Note: the PDK is modified. The flow below ran on IHP SG13G2 with a modified .lib file, in which the cells' delays, pin capacitances and power were randomly rescaled. The results are therefore not those of the original IHP SG13G2. The other PDK files (.lef, .gds, wire RC) are unchanged.

$ cat src/rtl/axi_write.sv
// axi_write: AXI4 write-channel master, one INCR burst in flight at a time.
// A command (address, beats-1) is latched, AW is issued, W beats are passed
// straight through from the data source, and the B response is reported back
// as a DONE pulse (with ERR when the slave signals SLVERR/DECERR).
module axi_write #(
   parameter int C_AXI_THREAD_ID_WIDTH = 1,
   parameter int C_AXI_ADDR_WIDTH      = 32,
   parameter int C_AXI_DATA_WIDTH      = 128
) (
   input  logic                               CLK,
   input  logic                               RST,
   // command
   input  logic [C_AXI_ADDR_WIDTH-1:0]        CMD_ADDR,
   input  logic [7:0]                         CMD_LEN,
   input  logic                               CMD_VALID,
   output logic                               CMD_READY,
   // data source
   input  logic [C_AXI_DATA_WIDTH-1:0]        WR_DATA,
   input  logic                               WR_VALID,
   output logic                               WR_READY,
   // status
   output logic                               BUSY,
   output logic                               DONE,
   output logic                               ERR,
   // AW channel
   output logic [C_AXI_THREAD_ID_WIDTH-1:0]   AXI_AWID,
   output logic [C_AXI_ADDR_WIDTH-1:0]        AXI_AWADDR,
   output logic [7:0]                         AXI_AWLEN,
   output logic [2:0]                         AXI_AWSIZE,
   output logic [1:0]                         AXI_AWBURST,
   output logic                               AXI_AWLOCK,
   output logic [3:0]                         AXI_AWCACHE,
   output logic [2:0]                         AXI_AWPROT,
   output logic [3:0]                         AXI_AWQOS,
   output logic                               AXI_AWUSER,
   output logic                               AXI_AWVALID,
   input  logic                               AXI_AWREADY,
   // W channel
   output logic [C_AXI_DATA_WIDTH-1:0]        AXI_WDATA,
   output logic [C_AXI_DATA_WIDTH/8-1:0]      AXI_WSTRB,
   output logic                               AXI_WLAST,
   output logic                               AXI_WUSER,
   output logic                               AXI_WVALID,
   input  logic                               AXI_WREADY,
   // B channel
   input  logic [C_AXI_THREAD_ID_WIDTH-1:0]   AXI_BID,
   input  logic [1:0]                         AXI_BRESP,
   input  logic                               AXI_BUSER,
   input  logic                               AXI_BVALID,
   output logic                               AXI_BREADY
);

   localparam int         STRB_WIDTH = C_AXI_DATA_WIDTH / 8;
   localparam logic [2:0] AXSIZE     = 3'($clog2(STRB_WIDTH));

   typedef enum logic [1:0] {
      IDLE = 2'd0,
      ADDR = 2'd1,
      DATA = 2'd2,
      RESP = 2'd3
   } state_t;

   state_t                      state_reg;
   logic [C_AXI_ADDR_WIDTH-1:0] addr_reg;
   logic [7:0]                  len_reg;
   logic [7:0]                  beat_cnt_reg;
   logic                        done_reg;
   logic                        err_reg;

   logic                        in_data;
   logic                        last_beat;
   logic                        w_fire;
   logic                        unused_inputs;

   assign in_data   = (state_reg == DATA);
   assign last_beat = in_data && (beat_cnt_reg == len_reg);
   // The handshake is seen exactly as the slave sees it: source valid gated by DATA.
   assign w_fire    = in_data && WR_VALID && AXI_WREADY;

   // Burst sequencing: command latch, AW issue, beat counting, B completion.
   always_ff @(posedge CLK) begin
      if (RST) begin
         state_reg    <= IDLE;
         addr_reg     <= '0;
         len_reg      <= '0;
         beat_cnt_reg <= '0;
         done_reg     <= 1'b0;
         err_reg      <= 1'b0;
      end else begin
         done_reg <= 1'b0;
         err_reg  <= 1'b0;
         case (state_reg)
            IDLE: begin
               if (CMD_VALID) begin
                  addr_reg     <= CMD_ADDR;
                  len_reg      <= CMD_LEN;
                  beat_cnt_reg <= '0;
                  state_reg    <= ADDR;
               end
            end
            ADDR: begin
               if (AXI_AWREADY) begin
                  state_reg <= DATA;
               end
            end
            DATA: begin
               if (w_fire) begin
                  beat_cnt_reg <= beat_cnt_reg + 8'd1;
                  if (last_beat) begin
                     state_reg <= RESP;
                  end
               end
            end
            RESP: begin
               if (AXI_BVALID) begin
                  done_reg  <= 1'b1;
                  // BRESP[1] covers both SLVERR and DECERR; EXOKAY is not an error.
                  err_reg   <= AXI_BRESP[1];
                  state_reg <= IDLE;
               end
            end
            default: state_reg <= IDLE;
         endcase
      end
   end

   // Handshake and status outputs decode straight from the state register.
   assign CMD_READY   = (state_reg == IDLE);
   assign BUSY        = (state_reg != IDLE);
   assign DONE        = done_reg;
   assign ERR         = err_reg;

   assign AXI_AWID    = '0;
   assign AXI_AWADDR  = addr_reg;
   assign AXI_AWLEN   = len_reg;
   assign AXI_AWSIZE  = AXSIZE;
   assign AXI_AWBURST = 2'b01;
   assign AXI_AWLOCK  = 1'b0;
   assign AXI_AWCACHE = 4'b0011;
   assign AXI_AWPROT  = 3'b000;
   assign AXI_AWQOS   = 4'b0000;
   assign AXI_AWUSER  = 1'b0;
   assign AXI_AWVALID = (state_reg == ADDR);

   // W is a pure pass-through; an early WR_VALID is simply held off until DATA.
   assign AXI_WDATA   = WR_DATA;
   assign AXI_WSTRB   = '1;
   assign AXI_WLAST   = last_beat;
   assign AXI_WUSER   = 1'b0;
   assign AXI_WVALID  = in_data && WR_VALID;
   assign WR_READY    = in_data && AXI_WREADY;

   assign AXI_BREADY  = (state_reg == RESP);

   // Response ID/user and the low BRESP bit carry nothing this master needs.
   assign unused_inputs = ^{AXI_BID, AXI_BUSER, AXI_BRESP[0]};

endmodule

$ cat config.mk
export PLATFORM = ihp-sg13g2
export DESIGN_NAME = axi_write
export DESIGN_NICKNAME = d
export VERILOG_FILES = /design/src/rtl/axi_write.sv
export SDC_FILE = /design/constraint.sdc
export NUM_CORES = 1
export LEC_CHECK = 0
export ABC_AREA = 1
export BUFFER_PORTS_ARGS = -buffer_cell sg13g2_buf_2
export CAP_MARGIN = 25
export CORE_UTILIZATION = 27
export CTS_CLUSTER_DIAMETER = 50
export CTS_CLUSTER_SIZE = 7
export DETAILED_ROUTE_END_ITERATION = 12
export LIB_FILES = /design/modified/sg13g2_stdcell_typ_1p20V_25C.lib
export PLACE_DENSITY_LB_ADDON = 0.05
export SYNTH_ARGS = -nofsm -noshare
export SYNTH_HDL_FRONTEND = slang
export SYNTH_SLANG_ARGS = --single-unit
$ cat constraint.sdc
create_clock -name CLK -period 1.28 [get_ports CLK]
set_input_delay 0.128 -clock CLK [delete_from_list [all_inputs] [get_ports CLK]]
set_output_delay 0.128 -clock CLK [all_outputs]
set_load 0.02 [all_outputs]
$ cat ihp-sg13g2_excerpts/config.mk
# Excerpt of ihp-sg13g2/config.mk
# A value set with ?= is a default, which the design's own settings replace.
export DONT_USE_CELLS += \
sg13g2_lgcp_1 \
sg13g2_sighold \
sg13g2_slgcp_1 \
sg13g2_dfrbp_2
export IO_PLACER_V ?= Metal2
export IO_PLACER_H ?= Metal3
export MIN_ROUTING_LAYER    ?= Metal2
export MAX_ROUTING_LAYER    ?= Metal5
$ cat ihp-sg13g2_excerpts/tech.lef
# Excerpt of ihp-sg13g2/lef/sg13g2_tech.lef
LAYER Metal1
  TYPE ROUTING ;
  DIRECTION HORIZONTAL ;
  PITCH 0.42 ;
  WIDTH 0.16 ;
END Metal1
LAYER Metal2
  TYPE ROUTING ;
  DIRECTION VERTICAL ;
  PITCH 0.48 ;
  WIDTH 0.20 ;
END Metal2
LAYER Metal3
  TYPE ROUTING ;
  DIRECTION HORIZONTAL ;
  PITCH 0.42 ;
  WIDTH 0.20 ;
END Metal3
LAYER Metal4
  TYPE ROUTING ;
  DIRECTION VERTICAL ;
  PITCH 0.48 ;
  WIDTH 0.20 ;
END Metal4
LAYER Metal5
  TYPE ROUTING ;
  DIRECTION HORIZONTAL ;
  PITCH 0.42 ;
  WIDTH 0.20 ;
END Metal5
# Excerpt of ihp-sg13g2/lef/sg13g2_stdcell.lef
SITE CoreSite
  CLASS CORE ;
  SIZE 0.48 BY 3.78 ;
END CoreSite
$ cat ihp-sg13g2_excerpts/setRC.tcl
# Excerpt of ihp-sg13g2/setRC.tcl
# Resistance in kohm and capacitance in pF, per um of wire. Final timing uses extracted values instead.
set_layer_rc -layer Metal2 -resistance 2.53519E-03 -capacitance 1.69121E-04
set_layer_rc -layer Metal3 -resistance 1.54329E-03 -capacitance 1.82832E-04
set_layer_rc -layer Metal4 -resistance 6.31424E-04 -capacitance 1.66454E-04
set_layer_rc -layer Metal5 -resistance 6.84051E-04 -capacitance 8.57431E-05
set_wire_rc -signal -resistance 2.07259E-03 -capacitance 1.73072E-04
set_wire_rc -clock -resistance 2.48603E-03 -capacitance 1.44812E-04
$ cat ihp-sg13g2_excerpts/modified/cells.lib
/* Modified .lib (not the original IHP SG13G2 values) */
/* Excerpt of the modified library that the flow read. Cells: for some kinds of gate, the type with
   the most instances after synthesis of the first run. Some cells of the worst setup path after
   synthesis of the first run are included. Some of that path's arcs have their delay table, with
   only the index points near the path's slews and loads. Of an arc's conditions, only those that
   set its delay on the path are kept. The other tables are samples, cut to their first index
   points. Everything else is left out. */
/* /design/modified/sg13g2_stdcell_typ_1p20V_25C.lib (modified) */
library (sg13g2_stdcell_typ_1p20V_25C) {
  delay_model : table_lookup;
  capacitive_load_unit (1,pf);
  leakage_power_unit : "1pW";
  time_unit : "1ns";
  voltage_unit : "1V";
  input_threshold_pct_fall : 50;
  input_threshold_pct_rise : 50;
  nom_voltage : 1.2;
  output_threshold_pct_fall : 50;
  output_threshold_pct_rise : 50;
  slew_lower_threshold_pct_fall : 20;
  slew_lower_threshold_pct_rise : 20;
  slew_upper_threshold_pct_fall : 80;
  slew_upper_threshold_pct_rise : 80;
  power_lut_template (POWER_7x7ds1) {
    variable_1 : input_transition_time;
    variable_2 : total_output_net_capacitance;
  }
  lu_table_template (TIMING_DELAY_7x7ds1) {
    variable_1 : input_net_transition;
    variable_2 : total_output_net_capacitance;
  }
  power_lut_template (passive_POWER_7x1ds1) {
    variable_1 : input_transition_time;
  }
  cell (sg13g2_a21oi_1) {
    area : 9.072;
    cell_leakage_power : 69.831;
    pin (Y) {
      direction : "output";
      function : "!((A1*A2)+B1)";
      timing () {
        related_pin : "B1";
        timing_sense : negative_unate;
        timing_type : combinational;
        when : "(A1 * !A2)";
        cell_fall (TIMING_DELAY_7x7ds1) {
          index_1 ("0.0186, 0.0966, 0.174");
          index_2 ("0.001, 0.0234, 0.039");
          values ( \
            "0.0249324, 0.0832755, 0.12217", \
            "0.0493343, 0.134986, 0.177276", \
            "0.0623195, 0.173621, 0.223201" \
          );
        }
      }
      internal_power () {
        related_pin : "B1";
        rise_power (POWER_7x7ds1) {
          index_1 ("0.0186, 0.0966");
          index_2 ("0.001, 0.0234");
          values ( \
            "0.00242526, 0.00290915", \
            "0.00236097, 0.00264001" \
          );
        }
      }
    }
    pin (A1) {
      direction : "input";
      capacitance : 0.00286322;
    }
    pin (A2) {
      direction : "input";
      capacitance : 0.00289702;
    }
    pin (B1) {
      direction : "input";
      capacitance : 0.00273438;
    }
  }
  cell (sg13g2_buf_1) {
    area : 7.2576;
    cell_leakage_power : 75.0156;
    pin (X) {
      direction : "output";
      function : "A";
      internal_power () {
        related_pin : "A";
        rise_power (POWER_7x7ds1) {
          index_1 ("0.0186, 0.0966");
          index_2 ("0.001, 0.0234");
          values ( \
            "0.00394295, 0.00422585", \
            "0.0037557, 0.00398759" \
          );
        }
      }
    }
    pin (A) {
      direction : "input";
      capacitance : 0.00176544;
    }
  }
  cell (sg13g2_buf_8) {
    area : 23.5872;
    pin (X) {
      direction : "output";
      function : "A";
      timing () {
        related_pin : "A";
        timing_sense : positive_unate;
        timing_type : combinational;
        cell_fall (TIMING_DELAY_7x7ds1) {
          index_1 ("0.0186, 0.0966");
          index_2 ("0.001, 0.1872, 0.312");
          values ( \
            "0.095822, 0.195448, 0.249739", \
            "0.152301, 0.253766, 0.308148" \
          );
        }
      }
    }
    pin (A) {
      direction : "input";
      capacitance : 0.00668131;
    }
  }
  cell (sg13g2_dfrbpq_1) {
    area : 48.9888;
    cell_leakage_power : 239.943;
    pin (Q) {
      direction : "output";
      function : "IQ";
      timing () {
        related_pin : "CLK";
        timing_sense : non_unate;
        timing_type : rising_edge;
        cell_fall (TIMING_DELAY_7x7ds1) {
          index_1 ("0.0186, 0.0966");
          index_2 ("0.0234, 0.039, 0.0648");
          values ( \
            "0.209118, 0.243731, 0.300859", \
            "0.246853, 0.281603, 0.338701" \
          );
        }
      }
    }
    pin (CLK) {
      direction : "input";
      capacitance : 0.00196647;
      internal_power () {
        rise_power (passive_POWER_7x1ds1) {
          index_1 ("0.0186, 0.0966, 0.174");
          values ( \
            "0.0086165, 0.00831519, 0.00833578" \
          );
        }
      }
    }
    pin (D) {
      direction : "input";
      capacitance : 0.00100793;
    }
    pin (RESET_B) {
      direction : "input";
      capacitance : 0.00361153;
    }
    ff (IQ,IQN) {
      clear : "RESET_B'";
      clocked_on : "CLK";
      next_state : "D";
    }
  }
  cell (sg13g2_inv_1) {
    area : 5.4432;
    cell_leakage_power : 43.4722;
    pin (Y) {
      direction : "output";
      function : "!(A)";
    }
    pin (A) {
      direction : "input";
      capacitance : 0.00246601;
    }
  }
  cell (sg13g2_inv_2) {
    area : 7.2576;
    pin (Y) {
      direction : "output";
      function : "!(A)";
      timing () {
        related_pin : "A";
        timing_sense : negative_unate;
        timing_type : combinational;
        cell_rise (TIMING_DELAY_7x7ds1) {
          index_1 ("0.0186, 0.0966");
          index_2 ("0.001, 0.0468");
          values ( \
            "0.0200276, 0.0944184", \
            "0.0377031, 0.141922" \
          );
        }
      }
    }
    pin (A) {
      direction : "input";
      capacitance : 0.0048804;
    }
  }
  cell (sg13g2_nand2_1) {
    area : 7.2576;
    cell_leakage_power : 32.4982;
    pin (Y) {
      direction : "output";
      function : "!(A*B)";
    }
    pin (A) {
      direction : "input";
      capacitance : 0.00303023;
    }
    pin (B) {
      direction : "input";
      capacitance : 0.00312703;
    }
  }
  cell (sg13g2_nand2_2) {
    area : 10.8864;
    pin (Y) {
      direction : "output";
      function : "!(A*B)";
      timing () {
        related_pin : "A";
        timing_sense : negative_unate;
        timing_type : combinational;
        cell_fall (TIMING_DELAY_7x7ds1) {
          index_1 ("0.0186, 0.0966, 0.174");
          index_2 ("0.001, 0.0468, 0.078");
          values ( \
            "0.0283142, 0.131057, 0.198885", \
            "0.0496375, 0.173283, 0.241935", \
            "0.0616686, 0.20996, 0.282824" \
          );
        }
      }
    }
    pin (A) {
      direction : "input";
      capacitance : 0.0058712;
    }
    pin (B) {
      direction : "input";
      capacitance : 0.00599879;
    }
  }
  cell (sg13g2_o21ai_1) {
    area : 9.072;
    cell_leakage_power : 75.984;
    pin (Y) {
      direction : "output";
      function : "!((A1+A2)*B1)";
      timing () {
        related_pin : "A2";
        timing_sense : negative_unate;
        timing_type : combinational;
        cell_rise (TIMING_DELAY_7x7ds1) {
          index_1 ("0.0186, 0.0966");
          index_2 ("0.001, 0.0234, 0.039");
          values ( \
            "0.0924044, 0.341855, 0.511503", \
            "0.138878, 0.398147, 0.568351" \
          );
        }
      }
    }
    pin (A1) {
      direction : "input";
      capacitance : 0.00333783;
    }
    pin (A2) {
      direction : "input";
      capacitance : 0.00330719;
    }
    pin (B1) {
      direction : "input";
      capacitance : 0.00317753;
    }
  }
  cell (sg13g2_tiehi) {
    area : 7.2576;
    cell_leakage_power : 22.0651;
    pin (L_HI) {
      direction : "output";
      function : "1";
    }
  }
  cell (sg13g2_xnor2_1) {
    area : 14.5152;
    cell_leakage_power : 109.07;
    pin (Y) {
      direction : "output";
      function : "!(A^B)";
      timing () {
        related_pin : "A";
        timing_sense : non_unate;
        timing_type : combinational;
        cell_rise (TIMING_DELAY_7x7ds1) {
          index_1 ("0.0186, 0.0966");
          index_2 ("0.001, 0.0234, 0.039");
          values ( \
            "0.0799623, 0.27403, 0.40623", \
            "0.120449, 0.321317, 0.454052" \
          );
        }
      }
    }
    pin (A) {
      direction : "input";
      capacitance : 0.00584666;
    }
    pin (B) {
      direction : "input";
      capacitance : 0.00529184;
    }
  }
}
The following results are with the modified .lib, not the original.
# After elaboration in Yosys (flattened, before gate mapping)
# Index checks and enable logic that the tools add are counted.
# word_totals
word_cells,40
out_inout_bits,213
register_bits,52
# op_classes
n_mux,10
n_addsub,1
reduce_logical,12
bitwise_logic,2
eq_ne,9
# ops
cell,count
$mux 8,2
$pmux 8 s2,1
$mux 2,5
$add 8x1->8 const B,1
$eq 8x8->1,1
$pmux 2 s4,1
$ne 2x2->1 const B,3
$reduce_and 5->1,1
$eq 2x2->1 const B,2
$logic_and 1x1->1,4
$ne 2x1->1 const B,2
$reduce_bool 2->1,2
$reduce_and 3->1,1
$reduce_or 3->1,1
$eq 2x1->1 const B,1
$logic_not 2->1,1
$not 1->1,2
$reduce_and 2->1,1
$reduce_or 2->1,1
$mux 1,1

# Depth between registers and ports, before layout
# Gate-level depths: netlist of the first run.
# depth
depth_word,5
depth_mapped,10
depth_no_buf,10

# Least setup slack after synthesis of the first run
# No wires, ideal clock.
# synth_path
path_kind,register to register
startpoint,register state_reg[0]
endpoint,register addr_reg[0] (netlist: AXI_AWADDR[0])
arrival_time_ps,940
slack_ps,215
n_path_buf,2
stages_incl_launch_ff,9
period_less_slack_ps,1065
cell_sequence,dfrbpq_1 inv_4 nand2_2 inv_2 nand2_2 buf_8 buf_8 o21ai_1 a21oi_1
# synth_between
elab_chain_cells,2
# synth_lines
item,line_no,source
from (decl),63,state_t state_reg;
from (signal assigned),83,state_reg <= IDLE;
from (signal assigned),98,state_reg <= ADDR;
from (signal assigned),103,state_reg <= DATA;
$logic_not 2->1,-,
net CMD_READY,16,"output logic CMD_READY,"
$reduce_and 2->1 (no source line),-,
to (signal assigned),84,addr_reg <= '0;
to (signal assigned),95,addr_reg <= CMD_ADDR;
to (decl),64,logic [C_AXI_ADDR_WIDTH-1:0] addr_reg;
# The timed path passes the listed nets, and every way through them passes these cells.
# A chain may end at the register's enable or synchronous reset.

# Worst setup path after layout of the first run
# layout_path
startpoint,register state_reg[1]
endpoint,output port AXI_WLAST
# layout_between
elab_chain_cells,2
# layout_lines
item,line_no,source
$eq 2x2->1,75,assign in_data = (state_reg == DATA);
$logic_and 1x1->1,76,assign last_beat = in_data && (beat_cnt_reg == len_reg);
to (decl),41,"output logic AXI_WLAST,"
# Every way passes these cells.

# Use of the excerpt's cells after synthesis of the first run
# synth_cells_by_type
cell_type,count,total_area_um2
buf_1,168,1219.3
inv_1,79,430.0
dfrbpq_1,52,2547.4
a21oi_1,48,435.5
nand2_1,46,333.8
o21ai_1,40,362.9
buf_8,5,117.9
nand2_2,3,32.7
xnor2_1,1,14.5
inv_2,1,7.3
tiehi,1,7.3
other types (8),38,370.1
total,482,5878.7

# Worst setup path after synthesis of the first run, arc by arc
# No wires, ideal clock.
# synth_launch
path_kind,register to register
launch_clk_at_ns,0.0000
# synth_path_arcs
cell_type,arc,edge_in_out,input_transition_ns,output_load_pF,arc_delay_ns
dfrbpq_1,CLK->Q,rise->fall,0.0000,0.0245,0.2026
inv_4,A->Y,fall->rise,0.0820,0.0126,0.0445
nand2_2,B->Y,rise->fall,0.0355,0.0248,0.0938
inv_2,A->Y,fall->rise,0.0881,0.0260,0.0908
nand2_2,A->Y,rise->fall,0.0781,0.0066,0.0590
buf_8,A->X,fall->fall,0.0436,0.0431,0.1365
buf_8,A->X,fall->fall,0.0491,0.0312,0.1342
o21ai_1,A2->Y,fall->rise,0.0428,0.0028,0.1272
a21oi_1,B1->Y,rise->fall,0.1075,0.0010,0.0512
# synth_capture
arrival_time_ns,0.9398
t_required_ns,1.1543
slack_ns,0.2146

The following results are with the modified .lib, not the original.
==> metrics.txt, run 1 <==
status finished clean; Setup crit start kind register; DP HPWL 10,900 um; R2R depth 8; TritonCTS clock tree done; Setup WS pre-CTS -0.0449 ns; synthesized area per cell 12.2 um2; WL Metal4 202 um; I/O Pins 392; CP endpoint AXI_WLAST; Final Hold Vio Count 0; worst skew pair latency 0.27 ns; Yosys top cell by area dfrbpq_1; share of the synthesized area in the top cell type 43.3%; CTS buffer count 9; power density over the cells 553 nW/um2; worst-margin pin slew 0.234 ns; Worst Hold Class primary input to register; leak pwr 366 nW; Pre-antenna DRT Iters 4; port buffer count 96; Peak VDD IR 4.80 mV; Area Overhead vs Synth 12.8%; routed length on Metal2 6510 um; Total Wirelength 12,900 um; Seq/Total Area, Yosys 43.3%; overall routing resource usage 5.08%; worst r2r dst AXI_AWLEN[6]; Tapcells 0; clock sink count 52; gpl congestion 0.522; Crit path top cell by count inv_1; Worst EP arrival 1.11 ns; ys flop type dfrbpq_1; final cycle utilization of the critical path 97.0%; Final Skew 0.00253 ns; worst rel slew slack 90.7%; Reg2Reg Launch Point state_reg[1]; worst reg-to-reg setup slack 0.05 ns; Metal3 WL 6150 um; max-fanout violation count 0; endpoint class of the critical path primary output; Reg clk slew, reported paths 0.05 ns; Pins Over Slew Limit 0; CP peak stage delay 0.22 ns; Final nets 716; Worst Setup SP state_reg[1]; Crit path required time 1.15 ns; DIE WIDTH 183 um; Placeable Area 21,100 um2; pin count of the biggest net entering global routing 9; remaining global-route overflow 0; share of cells above drive strength 1 26.7%; antenna violations before repair 0; Syn Inst Count 482; Unique masters post-synth 19; cell row count 38; WS Path Type register to primary output; RSZ-0062 raised after global routing true; DR iter-0 viols 67; Yosys reg bits 52; fin cells 539; most frequent cell after synthesis buf_1; Die Y 183 um; crit path max fanout 4; worst path cell trace nand2_2, a21oi_2, nand3_1, inv_1, nand4_1, inv_1, buf_8; WL per Instance 23.9 um; post-synthesis cell area 5880 um2; clk buf depth 2; max_cap viols 0; vias per cell 4.70; vias 2,533; yosys warns 1; CP max-delay cell dfrbpq_2; clock root cell buf_8; synth cell count leaders 168 x buf_1, 79 x inv_1, 52 x dfrbpq_1; die area 33,300 um2; vias in the first global route 2,782; top post-synthesis cells by area dfrbpq_1 43%, buf_1 21%, a21oi_1 7.4%; ant diodes 0; final worst slack 0.0379 ns; global-route wire length before repair 18,800 um; Max Freq 805 MHz; number of flip-flops in the largest register 32; H-Tree Depth 3; Final Setup Violations 0; Post-Place Cells 520; initial core utilization 27.9%; minimum clock period 1.24 ns; DR DRC count 0; Final ANT Viol Nets 0
cell families (layout without fill, tap and decap cells):
group / Yosys count / count (layout) / share of synthesized area, %
DFF: 52 / 52 / 43.3
and+or+nand+nor: 79 / 79 / 11.2
xor gates and xnor gates: 1 / 1 / 0.247
AOI/OAI and AO/OA: 89 / 89 / 13.8
other: 2 / 88 / 0.247
buffers and inverters: 259 / 230 / 31.2
power breakdown:
| group | switching [W] | internal [W] |
|---|---|---|
| Sequential | 0.0000846 | 0.00195 |
| Clock | 0.000341 | 0.000395 |
| Combinational | 0.000598 | 0.000300 |
layer usage:
layer	share of wire, %	up-vias	GRT usage, %
Metal1	-	1382	-
Metal4	1.6	0	0.458
Metal5	0	-	0
Metal2	51	1103	11.3
Metal3	48	48	8.83
cell usage in the layout, fill, tap and decap left out, types with 2 or more instances in the layout:
cell | Yosys | routed
nand2_2 | 3 | 5
tielo | 1 | 16
inv_4 | 2 | 3
inv_1 | 79 | 77
nand2_1 | 46 | 44
o21ai_1 | 40 | 40
nand3b_1 | 4 | 4
nand2b_1 | 5 | 5
buf_8 | 5 | 11
dfrbpq_1 | 52 | 40
tiehi | 1 | 72
inv_2 | 1 | 2
dfrbpq_2 | 0 | 12
buf_1 | 168 | 27
nand3_1 | 18 | 18
buf_2 | 4 | 109
a21oi_1 | 48 | 47
nand4_1 | 3 | 3
critical path: cells and delay by family (launching register included):
family | cells | cell delay [ns]
compound gates | 1 | 0.08
buf+inv | 3 | 0.26
flops | 1 | 0.22
simple gates | 3 | 0.28
what timing repair did:
action	CTS	global route
setup buffers	0	6
resized for setup	6	21
setup endpoints to repair	14	35
hold buffers	0	0
pin swaps	0	3
worst min path at each step:
stage	startpoint	cells after the start	slack [ns]	to
final	AXI_BRESP[1]	3	0.04	ERR
after global routing	AXI_BRESP[1]	3	0.02	ERR
after global placement	WR_DATA[102]	0	0.26	AXI_WDATA[102]
after detailed placement	WR_DATA[102]	0	0.26	AXI_WDATA[102]
after floorplan	AXI_BRESP[1]	2	0.21	ERR
after CTS	AXI_BRESP[1]	3	0.02	ERR
stage by stage:
step	TNS (ns)	hold slack (ns)	util, %	cell area (um2)	total power [W]
final	0	0.0396	31.4	6630	0.00367
after global routing	-1.01	0.0213	31.4	6630	0.00392
after CTS	-0.0160	0.0241	31.0	6530	0.00372
after detailed placement	-0.284	0.256	29.6	6250	0.00294
after global placement	-0.144	0.256	29.6	6250	0.00294
after floorplan	0	0.212	-	6500	0.00283
layout make-up:
cell class,instances,area [um2]
clock buffers,13,249
fillers,1484,14500
inverters,82,466
multi-input cells,169,1500
flip-flops and latches,52,2570
tie cells,88,639
repair buffers,135,1210
No activity file was read; power rests on OpenSTA's default activity.
==> run 2: changes to the inputs <==
clock period = 1.2 ns   (was 1.28 ns; I/O delays follow)
The following results are with the modified .lib, not the original.
==> run 2 against run 1 <==
Compared with the run above: the flow now finishes with violations (setup timing); via count grew 3.3%; critical path depth increased by 3; die area unchanged.
==> metrics.txt, run 2 (synthesis results as in run 1) <==
hold path depth 3 (unchanged); Tapcells 0 (unchanged); port buffer count 96 (unchanged); Final Setup Violations 13 (was 0); minimum clock period 1.28 ns; WHS Endpoint ERR (unchanged); worst skew pair latency 0.27 ns (about the same); status finished, violations left (was finished clean); endpoint class of the critical path register (was primary output); overall routing resource usage 5.27% (was 5.08%); RSZ-0062 raised after global routing true (unchanged); max-fanout violation count 0 (unchanged); # hold bufs at CTS 0 (unchanged); Final nets 737 (was 716); global-route wire length before repair 19,400 um (was 18,800 um); DR iter-0 viols 72 (was 67); share of cells above drive strength 1 30.5% (was 26.7%); WS Path Type register to register (was register to primary output); HP Start AXI_BRESP[1] (unchanged); max_cap viols 0 (unchanged); Post-Place Cells 522 (was 520); leak pwr 361 nW (was 366 nW); Min Hold Slack 0.0264 ns (was 0.0396 ns); die area 33,300 um2 (unchanged); vias in the first global route 2,796 (was 2,782); final worst slack -0.0794 ns (was 0.0379 ns); crit path max fanout 8 (was 4); initial core utilization 27.9% (unchanged); clock root cell buf_8 (unchanged); WL per Instance 24.0 um (was 23.9 um); Placed Area 6270 um2 (was 6250 um2); commonest non-fill, non-tap cells in the layout 106 x buf_2, 76 x inv_1, 72 x tiehi (was 109 x buf_2, 77 x inv_1, 72 x tiehi); vias 2,617 (was 2,533); worst-margin pin slew 0.212 ns (was 0.234 ns); WL Metal4 279 um (was 202 um); Placeable Area 21,100 um2 (unchanged); worst rel slew slack 91.6% (was 90.7%); P_int 0.00308 W (was 0.00265 W); CTS buffer count 9 (unchanged); ant diodes 0 (unchanged); Pre-antenna DRT Iters 4 (unchanged); pin count of the biggest net entering global routing 9 (unchanged); Final Hold Vio Count 0 (unchanged); worst reg-to-reg setup slack -0.08 ns (was 0.05 ns); Reg2Reg Launch Point state_reg[1] (unchanged); Peak VDD IR 8.99 mV (was 4.80 mV); gpl congestion 0.524 (was 0.522); cell row count 38 (unchanged); sequential power share 50.9% (was 55.5%); I/O Pins 392 (unchanged); Total Wirelength 13,400 um (was 12,900 um); Sw Share 27.7% (was 27.9%); TritonCTS clock tree done (unchanged); Final Skew 0.00549 ns (was 0.00253 ns); H-Tree Depth 3 (unchanged); remaining global-route overflow 0 (unchanged); fin cells 560 (was 539); DP HPWL 11,000 um (was 10,900 um); R2R depth 10 (was 8); clock power share 18.8% (was 20.1%); post-route cell area 7330 um2 (was 6630 um2); Crit path required time 1.36 ns (was 1.15 ns); DR DRC count 0 (unchanged); Final ANT Viol Nets 0 (unchanged); Setup crit start kind register (unchanged); routed length on Metal2 6940 um (was 6510 um); number of flip-flops in the largest register 32 (unchanged); Worst Hold Class primary input to register (unchanged); vias per cell 4.67 (was 4.70); final cycle utilization of the critical path 107%; antenna violations before repair 0 (unchanged); worst r2r dst beat_cnt_reg[6] (was AXI_AWLEN[6]); clk buf depth 2 (unchanged); Comb pwr share 30.2% (was 24.5%); most common cell after layout, fill and taps aside buf_2 (unchanged); Pins Over Slew Limit 0 (unchanged); DIE WIDTH 183 um (unchanged); Setup WS pre-CTS -0.0818 ns (was -0.0449 ns); Metal3 WL 6220 um (was 6150 um); violated checks setup timing; Die Y 183 um (unchanged); Worst EP arrival 1.44 ns (was 1.11 ns); Max Freq 782 MHz; Reg clk slew, reported paths 0.05 ns (about the same); Final Power 0.00426 W (was 0.00367 W); clock sink count 52 (unchanged); Area Overhead vs Synth 24.7% (was 12.8%); power density over the cells 581 nW/um2 (was 553 nW/um2); P_sw 0.00118 W (was 0.00102 W)
## run 2: changes by cell type in the layout (fill, tap and decap cells not counted), sizes merged
cell,change
buf,+21
## run 2: layout make-up
class | instances | area (um2)
tie | 88 | 639
clock buffer | 13 | 249
sequential | 52 | 2570
multi-input combinational | 169 | 1540
inverter | 82 | 464
timing repair buffer | 156 | 1870
fill | 1452 | 13800
## run 2: worst max path at each step
stage	start	cells after the start	end	slack (ns)
2_1_floorplan	state_reg[0]	8	AXI_AWADDR[0]	0.13
3_3_place_gp	state_reg[1]	8	AXI_AWADDR[22]	-0.04
3_5_place_dp	state_reg[1]	8	AXI_AWADDR[23]	-0.08
4_1_cts	beat_cnt_reg[5]	8	AXI_WLAST	-0.07
5_1_grt	beat_cnt_reg[5]	8	AXI_WLAST	-0.18
6_report	state_reg[1]	10	beat_cnt_reg[6]	-0.08
## run 2: repair_timing
action,CTS,global route
resized for setup,19,65
endpoints found under the setup margin,29,47
setup buffers,11,17
pin swaps,1,23
## run 2: stage by stage
step	utilization [%]	setup TNS (ns)
6_report	34.7	-0.304
5_1_grt	34.7	-3.51
4_1_cts	31.6	-1.01
3_5_place_dp	29.7	-0.767
3_3_place_gp	29.7	-0.346
2_1_floorplan	-	0
## run 2: power by group through the flow
stage	registers [W]	clock network [W]	logic, W
after floorplan	0.00230	0	0.000715
after global routing	0.00219	0.000906	0.00143
final	0.00217	0.000803	0.00129
after detailed placement	0.00219	0	0.000961
after CTS	0.00217	0.000848	0.000985
after global placement	0.00219	0	0.000959
## run 2: worst max-delay path, stage by stage, from the launching register on
cell and delay, ns:
dfrbpq_2 0.21, inv_4 0.03, nand2_2 0.05, inv_2 0.04, nand2_2 0.18, buf_8 0.23, nand2_2 0.12, buf_1 0.17
a21oi_2 0.07, nand2_1 0.04, inv_1 0.03
## run 2: routing by layer
metal   vias up  GRT usage, %  share of wire [%]
Metal5        -             0                  0
Metal4        0         0.458                2.1
Metal3       63          8.88                 46
Metal2     1125          12.1                 52
Metal1     1429             -                  -
==> run 3: changes to the inputs <==
CORE_UTILIZATION = 25   (was 27)
The following results are with the modified .lib, not the original.
==> run 3 against run 2 <==
Compared with the run above: the run still ends with setup timing unresolved; non-clock buffer count is 4 lower; routed wire length up 2.2%; combinational power is 5% higher; utilization shrank 2.7 points; cell count shrank 0.71%; register-to-register slack improved by 0.06 ns; critical path depth down 1; hold slack improved by 0.059 ns; clock skew is 0.0018 ns lower; cell area rose by 0.99%; critical endpoint is now AXI_WLAST; largest cell class unchanged.
==> metrics.txt, run 3 (synthesis results as in run 1) <==
status finished, violations left (unchanged); violated checks setup timing (unchanged); Final Hold Vio Count 0 (unchanged); fill cell total of the finished layout 1,614 (was 1,452); minimum clock period 1.32 ns (was 1.28 ns); Reg clk slew, reported paths 0.05 ns (about the same); port buffer count 96 (unchanged); Worst EP arrival 1.20 ns (was 1.44 ns); Min Hold Slack 0.0858 ns (was 0.0264 ns); Final nets 733 (was 737); Placed Area 6340 um2 (was 6270 um2); area of the multi-input gates 1520 um2 (was 1540 um2); fin cells 556 (was 560); vias per cell 4.73 (was 4.67); RSZ-0062 raised after global routing true (unchanged); Max Freq 758 MHz (was 782 MHz); remaining global-route overflow 0 (unchanged); Final Power 0.00433 W (was 0.00426 W); Placeable Area 23,100 um2 (was 21,100 um2); leak pwr 407 nW (was 361 nW); FF/Latch Area 2550 um2 (was 2570 um2); clk buf depth 2 (unchanged); Post-Place Cells 530 (was 522); Die Y 188 um (was 183 um); CTS buffer count 9 (unchanged); commonest non-fill, non-tap cells in the layout 103 x buf_2, 79 x inv_1, 72 x tiehi (was 106 x buf_2, 76 x inv_1, 72 x tiehi); worst-margin pin slew 0.195 ns (was 0.212 ns); I/O Pins 392 (unchanged); clock root cell buf_8 (unchanged); WS Path Type register to primary output (was register to register); endpoint class of the critical path primary output (was register); Peak VDD IR 5.28 mV (was 8.99 mV); Tapcells 0 (unchanged); pin count of the biggest net entering global routing 9 (unchanged); Crit path required time 1.08 ns (was 1.36 ns); cell row count 40 (was 38); Final Skew 0.00369 ns (was 0.00549 ns); most common cell after layout, fill and taps aside buf_2 (unchanged); DIE WIDTH 188 um (was 183 um); vias 2,629 (was 2,617); post-route cell area 7400 um2 (was 7330 um2); DR DRC count 0 (unchanged); Final ANT Viol Nets 0 (unchanged); DP HPWL 11,500 um (was 11,000 um); global-route wire length before repair 20,300 um (was 19,400 um); share of cells above drive strength 1 27.3% (was 30.5%); vias in the first global route 2,805 (was 2,796); ant diodes 0 (unchanged); Pins Over Slew Limit 0 (unchanged); final worst slack -0.119 ns (was -0.0794 ns); initial core utilization 25.5% (was 27.9%); max-fanout violation count 0 (unchanged); Worst Hold Class primary input to register (unchanged); Setup crit start kind register (unchanged); final cycle utilization of the critical path 110% (was 107%); worst rel slew slack 92.2% (was 91.6%); worst path cell trace inv_4, buf_8, nand2_2, a21oi_2, nand3_1, inv_1, nand4_1, inv_1, buf_8 (was inv_4, nand2_2, inv_2, nand2_2, buf_8, nand2_2, buf_1, a21oi_2, nand2_1, inv_1); max_cap viols 0 (unchanged); H-Tree Depth 3 (unchanged); crit path max fanout 2 (was 8); DR iter-0 viols 68 (was 72); CP max-delay cell dfrbpq_2 (was buf_8); Util after Layout 32.1% (was 34.7%); TritonCTS clock tree done (unchanged); power density over the cells 584 nW/um2 (was 581 nW/um2); overall routing resource usage 5.14% (was 5.27%); Final Setup Violations 4 (was 13); die area 35,500 um2 (was 33,300 um2); worst skew pair latency 0.27 ns (about the same); gpl congestion 0.518 (was 0.524); Pre-antenna DRT Iters 4 (unchanged); antenna violations before repair 0 (unchanged); number of flip-flops in the largest register 32 (unchanged); CP peak stage delay 0.19 ns (was 0.23 ns); Total Wirelength 13,700 um (was 13,400 um); Area Overhead vs Synth 25.9% (was 24.7%); WL per Instance 24.7 um (was 24.0 um); clock sink count 52 (unchanged)
==> run 3: cell types whose count changed in the layout (fill, tap and decap cells not counted), sizes merged <==
cell / change
buf: -5
dlygate4sd3: +1
==> run 3: area by class of cell <==
type	count	area share (%)
inverter	82	6.20
clock buffer	13	3.36
tie	88	8.63
timing repair buffer	152	26.9
sequential	52	34.5
multi-input combinational	169	20.5
==> run 3: where the power goes <==
group / internal (W) / switching [W]
Clock: 0.000422 / 0.000378
Sequential: 0.00207 / 0.0000866
Combinational: 0.000642 / 0.000723
Total: 0.00314 / 0.00119
==> run 3: repair_timing <==
action | in CTS | in global routing
cloned | 0 | 0
pin swaps | 11 | 20
setup buffers | 5 | 12
setup endpoints to repair | 30 | 51
resized for setup | 28 | 37
endpoints found under the hold margin | 0 | 1
hold buffers | 0 | 1
==> run 3: worst paths after layout <==
kind / cells past startpoint / slack [ns] / startpoint / to
max: 9 / -0.12 / state_reg[0] / AXI_WLAST
min reg2reg: 2 / 0.29 / AXI_AWADDR[21] / AXI_AWADDR[21]
max reg2reg: 10 / -0.02 / state_reg[1] / beat_cnt_reg[6]
min: 3 / 0.09 / AXI_BVALID / DONE
==> run 3: critical path: cells and delay by family (launching register included) <==
kind,cells,cell delay (ns)
buffers and inverters,5,0.40
AND/OR/NAND/NOR,3,0.26
AO/OA/AOI/OAI,1,0.08
flip-flops,1,0.19
==> run 3: per-stage QoR <==
step / setup slack (ns) / TNS [ns]
after floorplan: 0.135 / 0
after global placement: -0.0703 / -0.616
after detailed placement: -0.0795 / -0.828
after CTS: -0.148 / -0.170
after global routing: -0.235 / -3.16
final: -0.119 / -0.159
==> run 3: per-layer routing <==
layer | track usage [%] | up-vias | wire length [um]
Metal5 | 0 | - | 0
Metal4 | 0.539 | 0 | 342
Metal3 | 8.58 | 48 | 6330
Metal2 | 11.8 | 1151 | 7070
Metal1 | - | 1430 | -
